**config.mk**
```make
export PLATFORM = asap7
export DESIGN_NAME = issue_arb
export DESIGN_NICKNAME = d
export VERILOG_FILES = /design/src/rtl/issue_arb.sv
export SDC_FILE = /design/constraint.sdc
export NUM_CORES = 1
export LEC_CHECK = 0
export BUFFER_PORTS_ARGS = -buffer_cell BUFx2_ASAP7_75t_R
export CORE_MARGIN = 0.5
export CORE_UTILIZATION = 35
export CORNER = BC
export DETAILED_ROUTE_END_ITERATION = 10
export PLACE_DENSITY = 0.58
export SETUP_SLACK_MARGIN = 40.0
export SKIP_CTS_REPAIR_TIMING = 1
export SLEW_MARGIN = 10
export SYNTH_ARGS = -nofsm -noshare
export SYNTH_HDL_FRONTEND = slang
export SYNTH_SLANG_ARGS = --single-unit
```
**constraint.sdc**
```tcl
# times in ps, capacitances in fF
create_clock -name clk -period 230 [get_ports clk]
set_input_delay 34.5 -clock clk [delete_from_list [all_inputs] [get_ports clk]]
set_output_delay 34.5 -clock clk [all_outputs]
set_load 2 [all_outputs]
```
**src/rtl/issue_arb.sv**
```systemverilog
// Round-robin issue arbiter with a one-entry output slot toward a functional unit.
// Optional per-requester grant and stall counters are enabled with ISSUE_ARB_PERF_EN.

package issue_arb_pkg;
  localparam int unsigned ROB_DEPTH = 16;
  localparam int unsigned ROB_TAG_W = $clog2(ROB_DEPTH);

  typedef struct packed {
    logic [ROB_TAG_W-1:0] rob_tag;
    logic [6:0]           opcode;
    logic [5:0]           pdst;
    logic [5:0]           psrc1;
    logic [5:0]           psrc2;
    logic [31:0]          imm;
  } rs_entry_t;
endpackage

module issue_arb
  import issue_arb_pkg::*;
#(
  parameter int unsigned N_REQ = 3,
  localparam int unsigned IDX_W = (N_REQ <= 2) ? 1 : $clog2(N_REQ)
) (
  input  logic                   clk,
  input  logic                   rst,
  input  logic                   flush_i,
  input  logic                   recover_i,
  input  logic [ROB_DEPTH-1:0]   live_tag_i,
  input  logic [N_REQ-1:0]       req_valid_i,
  input  rs_entry_t [N_REQ-1:0]  req_entry_i,
  output logic [N_REQ-1:0]       req_ready_o,
  output logic                   fu_valid_o,
  output rs_entry_t              fu_entry_o,
  output logic [IDX_W-1:0]       fu_src_o,
`ifdef ISSUE_ARB_PERF_EN
  output logic [N_REQ-1:0][31:0] perf_grant_o,
  output logic [31:0]            perf_stall_o,
`endif
  input  logic                   fu_ready_i
);

  typedef enum logic {
    S_EMPTY = 1'b0,
    S_FULL  = 1'b1
  } slot_state_e;

  slot_state_e      state_q, state_d;
  rs_entry_t        entry_q, entry_d;
  logic [IDX_W-1:0] src_q, src_d;
  logic [IDX_W-1:0] rr_q, rr_d;

  logic             full;
  logic             drain;
  logic             can_load;
  logic             found;
  logic             grant_en;
  logic [IDX_W-1:0] grant_idx;
  logic [N_REQ-1:0] grant_vec;

  assign full     = (state_q == S_FULL);
  assign drain    = full && fu_ready_i;
  assign can_load = !full || drain;

  // Two-pass circular search: indices at/above rr_q first, then the wrapped part.
  always_comb begin
    found     = 1'b0;
    grant_idx = '0;
    for (int unsigned i = 0; i < N_REQ; i++) begin
      if (!found && req_valid_i[i] && (IDX_W'(i) >= rr_q)) begin
        found     = 1'b1;
        grant_idx = IDX_W'(i);
      end
    end
    for (int unsigned i = 0; i < N_REQ; i++) begin
      if (!found && req_valid_i[i]) begin
        found     = 1'b1;
        grant_idx = IDX_W'(i);
      end
    end
  end

  assign grant_en = found && can_load && !flush_i && !recover_i;

  always_comb begin
    grant_vec = '0;
    for (int unsigned i = 0; i < N_REQ; i++) begin
      grant_vec[i] = grant_en && (IDX_W'(i) == grant_idx);
    end
  end

  // Reset only gates the visible grant; state flops are already held by the async reset.
  assign req_ready_o = grant_vec & {N_REQ{!rst}};

  always_comb begin
    state_d = state_q;
    entry_d = entry_q;
    src_d   = src_q;
    rr_d    = rr_q;
    if (flush_i) begin
      state_d = S_EMPTY;
      entry_d = '0;
      rr_d    = '0;
    end else if (recover_i) begin
      if (full && (!live_tag_i[entry_q.rob_tag] || fu_ready_i)) begin
        state_d = S_EMPTY;
        entry_d = '0;
      end
    end else if (grant_en) begin
      state_d = S_FULL;
      entry_d = req_entry_i[grant_idx];
      src_d   = grant_idx;
      rr_d    = (grant_idx == IDX_W'(N_REQ - 1)) ? '0 : grant_idx + 1'b1;
    end else if (drain) begin
      state_d = S_EMPTY;
      entry_d = '0;
    end
  end

  always_ff @(posedge clk or posedge rst) begin
    if (rst) begin
      state_q <= S_EMPTY;
      entry_q <= '0;
      src_q   <= '0;
      rr_q    <= '0;
    end else begin
      state_q <= state_d;
      entry_q <= entry_d;
      src_q   <= src_d;
      rr_q    <= rr_d;
    end
  end

  assign fu_valid_o = full;
  assign fu_entry_o = entry_q;
  assign fu_src_o   = src_q;

`ifdef ISSUE_ARB_PERF_EN
  logic [N_REQ-1:0][31:0] perf_grant_q, perf_grant_d;
  logic [31:0]            perf_stall_q, perf_stall_d;

  always_comb begin
    perf_grant_d = perf_grant_q;
    for (int unsigned i = 0; i < N_REQ; i++) begin
      if (grant_vec[i]) begin
        perf_grant_d[i] = perf_grant_q[i] + 32'd1;
      end
    end
    perf_stall_d = (full && !fu_ready_i) ? perf_stall_q + 32'd1 : perf_stall_q;
  end

  always_ff @(posedge clk or posedge rst) begin
    if (rst) begin
      perf_grant_q <= '0;
      perf_stall_q <= '0;
    end else begin
      perf_grant_q <= perf_grant_d;
      perf_stall_q <= perf_stall_d;
    end
  end

  assign perf_grant_o = perf_grant_q;
  assign perf_stall_o = perf_stall_q;
`endif

endmodule

```
==> reports/qor.csv, run 1 <==
stage,metric,value,unit
synth,largest cells by area after synthesis,"DFFASRHQNx1 28%, AOI221x1 14%, OA33x2 10%",
detailed_routing,WL/cell,2.32,µm
clocking,CTS tree,done,
pwr,switching portion of total power,40.2,%
place,pre-CTS setup slack,12.7,ps
setup_path,Register-to-Register Path Depth,9,
detailed_routing,detailed-route DRC error count,0,
synth,Yosys top cell area share,28.3,%
die,Die X,16.9,µm
detailed_routing,via count,8571,
grt,global-route usage over all layers,10.5,%
sta,setup tns final,-24.9,ps
detailed_routing,M2 Wirelength,1020,µm
die,Chip Height,16.9,µm
detailed_routing,Post-DRT Antenna Nets,0,
sta,final worst slack,-9.46,ps
pwr,VDD IR max,0.00394,V
detailed_routing,DR iter-0 viols,211,
status,status,"complete, but fails checks",
sta,Worst Max-Slew Pin Slew,211,ps
layout,Antenna diodes,0,
synth,sequential area share after synthesis,28.3,%
setup_path,worst path cell trace,BUFx3 -> BUFx12f -> AND2x4 -> AND2x4 -> BUFx6f,
place,I/O Buffers,273,
sta,unrepaired setup endpoints after global routing,yes,
synth,"area leader, netlist",DFFASRHQNx1,
grt,vias in the first global route,7998,
layout,Fill cells,1372,
setup_path,"Buf+Inv Stages, Crit Path",3,
die,Cell Rows,58,
pwr,P_int,0.000902,W
grt,GR Layer Usage M2,25.0,%
detailed_routing,final WL,2720,µm
clocking,Skew-Pair Late Insertion Delay,48,ps
setup_path,critical path's largest stage delay,42,ps
clocking,"Clk pin slew, worst setup/hold paths",18,ps
die,Core Region,248,µm²
clocking,CTS sink count,66,
pwr,P_sw,0.000606,W
grt,M4 GRT Util,3.80,%
job,max-cap viol count,0,
setup_path,CP Capture Type,primary output,
sta,Worst Skew,3.25,ps
sta,Slew Limit Fails,0,
setup_path,critical path's slowest cell,AND2x4,
grt,M3 usage,20.0,%
setup_path,Worst EP arrival,205,ps
pwr,PD cells,12300,nW/µm²
setup_path,Crit path top cell by count,AND2x4,
sta,"Hold Violations, Final",0,
detailed_routing,drt via density,7.32,
setup_path,worst setup path startpoint,req_valid_i[2],
grt,most used routing layer,M2,
layout,post-route cell area,122,µm²
place,DP HPWL,1760,µm
sta,Final Setup Violations,3,
status,failing checks,negative setup slack,
clocking,CTS max path bufs,2,
sta,fin crit period,239,ps
setup_path,reg2reg end,fu_entry_o[8],
grt,first-pass GRT wire length,3880,µm
synth,synth unique cells,29,
synth,ys flop type,DFFASRHQNx1,
clocking,CTS H-tree depth,3,
synth,synthesized instance count,695,
layout,nets,1257,
synth,Mapped Avg Cell Area,0.127,µm²
setup_path,Worst setup SP type,input pin,
synth,Seq cells post-synth,66,
grt,grt ovf,0,
clocking,Root Driver,BUFx4,
sta,Min Hold Slack,8.62,ps
synth,mapped cell area,88.3,µm²
place,GPL Wtd Cong,0.543,
setup_path,r2r setup slk,3,ps
pwr,LEAKAGE,65.4,nW
pwr,clock power share,20.0,%
setup_path,CP Class,in -> out,
min_path,Hold Crit Class,in -> async,
clocking,CTS Buf Count,9,
synth,"Async S/R FF share, synth",100,%
sta,Tcrit/Tclk final,104,%
grt,pin count of the biggest net entering global routing,87,
pwr,logic gate share of total power,53.8,%
detailed_routing,wire length on M3,1290,µm
setup_path,Top delay family on crit path,simple AND/OR/NAND/NOR gates,
setup_path,RR Startpoint,fu_entry_o[57],
setup_path,CP max FO,86,
layout,Layout area overhead,38.7,%
place,placed cell areas,111,µm²
die,Top Ports,274,
detailed_routing,M4 Routed Length,293,µm
synth,YS warnings,1,
detailed_routing,Pre-antenna DRT Iters,4,
setup_path,CP required,196,ps
die,Initial Util,35.6,%
layout,fraction of layout cells with a size suffix above 1,49.8,%
die,Die ar.,285,µm²
sta,fmax,4.18,GHz
sta,max_slew headroom,34.0,%
pwr,sequential power share,26.2,%
==> power groups by stage <==
stage                     combinational (W)  clock (W)  sequential, W
final                              0.000812   0.000301       0.000395
after global routing               0.000846   0.000321       0.000398
after CTS                          0.000666   0.000308       0.000395
after detailed placement           0.000665          0       0.000403
after global placement             0.000664          0       0.000403
after floorplan                    0.000501          0       0.000398
==> metrics by stage <==
step / total power (W) / std cells / util, %
floorplan: 0.000899 / 760 / -
global placement: 0.00107 / 1105 / 45.0
detailed placement: 0.00107 / 1105 / 45.0
CTS: 0.00137 / 1121 / 45.6
global route: 0.00157 / 1171 / 49.4
finish: 0.00151 / 1171 / 49.4
==> cells by family (layout without fill, tap and decap cells) <==
group | Yosys count | count (layout) | share of synthesized area [%]
other | 1 | 66 | 0.0495
buffers and inverters | 214 | 508 | 15.6
AOI/OAI and AO/OA | 203 | 203 | 35.1
DFF | 66 | 66 | 28.3
and+or+nand+nor | 211 | 212 | 21.0
==> flip-flops by register name, indices dropped and copies added, names as in the netlist <==
| name | cells |
|---|---|
| fu_entry_o | 61 |
| fu_src_o | 2 |
| rr_q | 2 |
| fu_valid_o | 1 |
==> area by class of cell <==
class,instances,area [µm²],area share (%)
tie,66,2.89,2.36
clock inverter,4,0.321,0.262
clock buffer,12,1.24,1.01
inverter,131,5.83,4.76
sequential,66,25.0,20.4
tap,116,3.38,2.76
timing repair inverter,1,0.0583,0.0476
timing repair buffer,360,33.5,27.4
multi-input combinational,415,50.2,41.0
==> worst register-to-register path, stage by stage (launching register included) <==
cell         delay (ps)
DFFASRHQNx1          47
BUFx3                23
INVx2                12
AO21x1               15
AOI211x1             13
OR3x1                29
AND3x4               29
BUFx6f               17
BUFx12f              14
OAI21x1              13
==> cell usage after synthesis (6+ instances only) <==
| library cell | n |
|---|---|
| INVx1 | 128 |
| AND2x2 | 66 |
| DFFASRHQNx1 | 66 |
| OR3x1 | 65 |
| OAI21x1 | 64 |
| AND3x1 | 63 |
| AOI221x1 | 62 |
| OA33x2 | 61 |
| BUFx2 | 51 |
| BUFx6f | 11 |
| BUFx3 | 8 |
| NAND2x1 | 6 |
==> how the worst max path moves through the flow <==
stage	cells past startpoint	end	slack, ps
floorplan	6	fu_entry_o[10]	19
global placement	7	fu_entry_o[21]	14
detailed placement	7	fu_entry_o[28]	13
CTS	6	req_ready_o[1]	-24
global route	7	req_ready_o[0]	-16
finish	5	req_ready_o[2]	-9
==> metal layers <==
metal / up-vias / part of all wire, %
M1: 3175 / -
M7: - / 0
M5: 0 / 4.0
M4: 165 / 11
M6: 0 / 0
M3: 660 / 48
M2: 4571 / 38
==> cell usage in the layout (no fill, tap or decap), drive strengths merged, types with 61 or more instances in the layout <==
cell       netlist  final
OR3             65     65
OAI21           64     64
AND2            66     66
OA33            61     61
AND3            63     64
BUF             83    372
DFFASRHQN       66     66
TIEHI            1     66
INV            131    136
AOI221          62     62
(Power assumes the default switching activity.)
==> inputs of run 2 (changes only) <==
--- a/config.mk
+++ b/config.mk
@@ -11,7 +11,6 @@
 export CORNER = BC
 export DETAILED_ROUTE_END_ITERATION = 10
 export PLACE_DENSITY = 0.58
-export SETUP_SLACK_MARGIN = 40.0
 export SKIP_CTS_REPAIR_TIMING = 1
 export SLEW_MARGIN = 10
 export SYNTH_ARGS = -nofsm -noshare
==> reports/qor.csv, run 2 (same netlist as run 1, synthesis figures left out) <==
stage,metric,value,unit
place,I/O Buffers,273,
grt,grt ovf,0,
grt,first-pass GRT wire length,3850,µm
place,DP HPWL,1780,µm
status,status,"complete, but fails checks",
detailed_routing,final WL,2510,µm
sta,"Hold Violations, Final",0,
clocking,CTS H-tree depth,3,
layout,"most common cell after layout, fill and taps aside",BUFx2,
detailed_routing,M4 Routed Length,279,µm
die,Die X,16.9,µm
layout,Layout area overhead,30.9,%
die,Core Region,248,µm²
sta,Final Setup Violations,3,
sta,setup tns final,-16.3,ps
die,Initial Util,35.6,%
pwr,VDD IR max,0.00503,V
die,Cell Rows,58,
sta,fin crit period,236,ps
detailed_routing,wire length on M3,1170,µm
setup_path,RR Startpoint,rr_q[0],
detailed_routing,drt via density,7.34,
setup_path,CP required,196,ps
layout,Antenna diodes,0,
detailed_routing,Pre-antenna DRT Iters,4,
place,pre-CTS setup slack,13.9,ps
setup_path,worst path cell trace,AO21x2 -> AO221x2 -> BUFx6f -> OR3x1 -> INVx1 -> BUFx3,
grt,vias in the first global route,7793,
clocking,CTS max path bufs,2,
grt,global-route usage over all layers,10.5,%
layout,nets,1226,
layout,max reg flops,61,
detailed_routing,M2 Wirelength,913,µm
detailed_routing,WL/cell,2.21,µm
setup_path,Worst setup SP type,flip-flop,
detailed_routing,DR iter-0 viols,217,
clocking,CTS Buf Count,9,
sta,final worst slack,-6.15,ps
clocking,Root Driver,BUFx4,
setup_path,worst setup path startpoint,rr_q[0],
sta,Slew Limit Fails,0,
sta,unrepaired setup endpoints after global routing,yes,
sta,Tcrit/Tclk final,103,%
grt,pin count of the biggest net entering global routing,88,
place,GPL Wtd Cong,0.536,
pwr,PD cells,12600,nW/µm²
setup_path,Worst EP arrival,202,ps
clocking,CTS sink count,66,
sta,Worst Skew,2.44,ps
job,max-cap viol count,0,
min_path,Hold Crit Class,in -> reg,
sta,max_slew headroom,2.65,%
layout,fraction of layout cells with a size suffix above 1,48.1,%
clocking,CTS tree,done,
setup_path,CP max FO,4,
sta,Worst Max-Slew Pin Slew,312,ps
setup_path,CP Capture Type,primary output,
die,Top Ports,274,
clocking,"Clk pin slew, worst setup/hold paths",16,ps
setup_path,critical path's slowest cell,DFFASRHQNx1,
detailed_routing,Post-DRT Antenna Nets,0,
min_path,min-delay src,flush_i,
clocking,Skew-Pair Late Insertion Delay,46,ps
layout,most frequent cells in the layout,"270 x BUFx2, 126 x INVx1, 66 x DFFASRHQNx1, 66 x TIEHIx1",
setup_path,critical path's largest stage delay,47,ps
die,Chip Height,16.9,µm
pwr,LEAKAGE,58.5,nW
detailed_routing,detailed-route DRC error count,0,
detailed_routing,via count,8360,
die,Die ar.,285,µm²
sta,fmax,4.23,GHz
status,failing checks,negative setup slack,
setup_path,CP Class,reg -> out,
## run 2: cell count changes in the layout (fill, tap and decap cells not counted), sizes merged
cell,before,now
BUF,372,345
INV,136,131
AND3,64,63
OR2,4,5
## run 2: cell type report
| type | count | area [µm²] |
|---|---|---|
| tap | 116 | 3.38 |
| sequential | 66 | 25.0 |
| timing repair buffer | 330 | 26.5 |
| fill | 1362 | 132 |
| multi-input combinational | 415 | 49.9 |
| inverter | 131 | 5.83 |
| clock buffer | 15 | 2.04 |
| tie | 66 | 2.89 |
## run 2: where the power goes
part | internal (W) | switching (W)
sequential | 0.000354 | 0.0000418
clock | 0.000225 | 0.000157
combinational | 0.000316 | 0.000366
## run 2: stage by stage
stage	cells	total power (W)	area [µm²]	hold WS, ps	utilization, %
after floorplan	760	0.000893	91.1	37.6	-
after global placement	1108	0.00107	112	39.1	45.1
after detailed placement	1108	0.00107	112	39.2	45.1
after CTS	1123	0.00145	114	4.94	45.9
after global routing	1139	0.00152	116	8.45	46.7
final	1139	0.00146	116	11.4	46.7
## run 2: critical path: cells and delay by family (launching register included)
kind                   cells  cell delay (ps)
AO/OA/AOI/OAI              2               52
buffers and inverters      3               36
flip-flops                 1               47
AND/OR/NAND/NOR            1               20
## run 2: worst paths after layout
path	endpoint	slack (ps)	cells past startpoint
setup / recovery	req_ready_o[1]	-6	6
hold / removal	fu_valid_o	11	3
setup reg to reg	fu_entry_o[23]	3	9
hold reg to reg	fu_src_o[0]	50	2
max in group asynchronous	fu_entry_o[22]	154	3
min in group asynchronous	fu_entry_o[2]	12	2
## run 2: routing by layer
metal / part of all wire (%) / GRT usage, %
M7: 0 / 0
M6: 0 / 0
M5: 6.0 / 3.66
M4: 11 / 3.04
M3: 47 / 20.2
M2: 36 / 24.6
==> inputs of run 3 (changes only) <==
--- a/config.mk
+++ b/config.mk
@@ -10,7 +10,7 @@
 export CORE_UTILIZATION = 35
 export CORNER = BC
 export DETAILED_ROUTE_END_ITERATION = 10
-export PLACE_DENSITY = 0.58
+export PLACE_DENSITY = 0.61
 export SKIP_CTS_REPAIR_TIMING = 1
 export SLEW_MARGIN = 10
 export SYNTH_ARGS = -nofsm -noshare
==> reports/qor.csv, run 3 (same netlist as run 1, synthesis figures left out) <==
stage,metric,value,unit
grt,first-pass GRT wire length,3830,µm
setup_path,critical path's largest stage delay,53,ps
place,GPL Wtd Cong,0.549,
setup_path,CP Capture Type,primary output,
die,Die X,16.9,µm
min_path,Hold Crit Class,in -> async,
layout,Layout area overhead,30.2,%
setup_path,CP required,196,ps
setup_path,Crit path top cell by count,BUFx3,
sta,fin crit period,246,ps
setup_path,worst path cell trace,BUFx3 -> OAI21x1 -> AO22x2 -> BUFx12f -> NAND2x2 -> AND3x1 -> BUFx3,
die,Initial Util,35.6,%
layout,nets,1216,
layout,"most common cell after layout, fill and taps aside",BUFx2,
setup_path,Worst setup SP type,flip-flop,
setup_path,CP max FO,6,
layout,max reg flops,61,
job,max-cap viol count,0,
setup_path,RR Startpoint,rr_q[0],
layout,Antenna diodes,0,
place,pre-CTS setup slack,6.86,ps
pwr,PD cells,12300,nW/µm²
sta,Worst Max-Slew Pin Slew,133,ps
sta,Worst Skew,2.44,ps
status,status,"complete, but fails checks",
detailed_routing,drt via density,7.32,
place,I/O Buffers,273,
clocking,CTS Buf Count,9,
sta,Tcrit/Tclk final,107,%
sta,Slew Limit Fails,0,
sta,max_slew headroom,58.4,%
setup_path,CP Class,reg -> out,
die,Cell Rows,58,
grt,vias in the first global route,7988,
clocking,CTS max path bufs,2,
detailed_routing,Pre-antenna DRT Iters,4,
clocking,"Clk pin slew, worst setup/hold paths",17,ps
clocking,Skew-Pair Late Insertion Delay,47,ps
place,DP HPWL,1770,µm
clocking,CTS sink count,66,
pwr,Power Total,0.00142,W
detailed_routing,WL/cell,2.25,µm
sta,fmax,4.06,GHz
sta,unrepaired setup endpoints after global routing,yes,
sta,Final Setup Violations,28,
die,Chip Height,16.9,µm
setup_path,worst setup path startpoint,rr_q[0],
setup_path,Worst EP arrival,212,ps
layout,fraction of layout cells with a size suffix above 1,47.4,%
clocking,CTS H-tree depth,3,
sta,"Hold Violations, Final",0,
detailed_routing,DR iter-0 viols,272,
detailed_routing,Post-DRT Antenna Nets,0,
layout,most frequent cells in the layout,"271 x BUFx2, 127 x INVx1, 66 x DFFASRHQNx1, 66 x TIEHIx1, 65 x OR3x1",
grt,pin count of the biggest net entering global routing,71,
grt,global-route usage over all layers,10.4,%
pwr,LEAKAGE,57.5,nW
setup_path,critical path's slowest cell,DFFASRHQNx1,
pwr,VDD IR max,0.00384,V
detailed_routing,final WL,2540,µm
die,Die ar.,285,µm²
detailed_routing,detailed-route DRC error count,0,
die,Top Ports,274,
detailed_routing,via count,8266,
die,Core Region,248,µm²
sta,final worst slack,-16.0,ps
grt,grt ovf,0,
setup_path,r2r setup slk,-11,ps
clocking,CTS tree,done,
clocking,Root Driver,BUFx4,
status,failing checks,negative setup slack,
[run 3: metrics by stage]
stage | hold WS [ps] | area [µm²] | std cells | utilization, % | TNS, ps
floorplan | 37.6 | 91.1 | 760 | - | 0
global placement | 38.9 | 111 | 1099 | 44.8 | 0
detailed placement | 39.0 | 111 | 1099 | 44.8 | 0
CTS | 1.98 | 113 | 1114 | 45.5 | -99.7
global route | 1.32 | 115 | 1129 | 46.4 | -225
finish | 3.56 | 115 | 1129 | 46.4 | -157
[run 3: layout make-up]
class                           instances  area, µm²
Timing Repair Buffer                  321       26.3
Fill cell                            1375        133
Tap cell                              116       3.38
Sequential cell                        66       25.0
Clock inverter                          1     0.0729
Clock buffer                           14       1.71
Multi-Input combinational cell        414       49.8
Inverter                              131       5.82
Tie cell                               66       2.89
[run 3: where the power goes]
group	internal [W]	switching, W	leakage [nW]
clock network	0.000184	0.000156	1.43
logic	0.000315	0.000365	49.1
registers	0.000354	0.0000433	6.98
[run 3: worst max-delay path, delay by kind of cell, from the launching register on]
kind                   cells  cell delay [ps]
flip-flops                 1               53
buffers and inverters      3               49
AO/OA/AOI/OAI              2               31
AND/OR/NAND/NOR            2               29
[run 3: path summary, 6_finish.rpt]
| kind | cells past startpoint | to |
|---|---|---|
| setup / recovery | 7 | req_ready_o[0] |
| hold / removal | 2 | fu_entry_o[54] |
| setup reg to reg | 8 | fu_entry_o[40] |
| hold reg to reg | 1 | rr_q[1] |
| max in group asynchronous | 3 | fu_entry_o[34] |
| min in group clk | 3 | fu_valid_o |
[run 3: routing by layer]
| layer | GRT usage [%] | share of wire (%) | routed length, µm |
|---|---|---|---|
| M2 | 22.9 | 35 | 895 |
| M3 | 21.5 | 49 | 1250 |
| M4 | 3.22 | 9.6 | 244 |
| M5 | 3.47 | 5.6 | 143 |
| M6 | 0 | 0 | 0 |
| M7 | 0 | 0.039 | 1 |
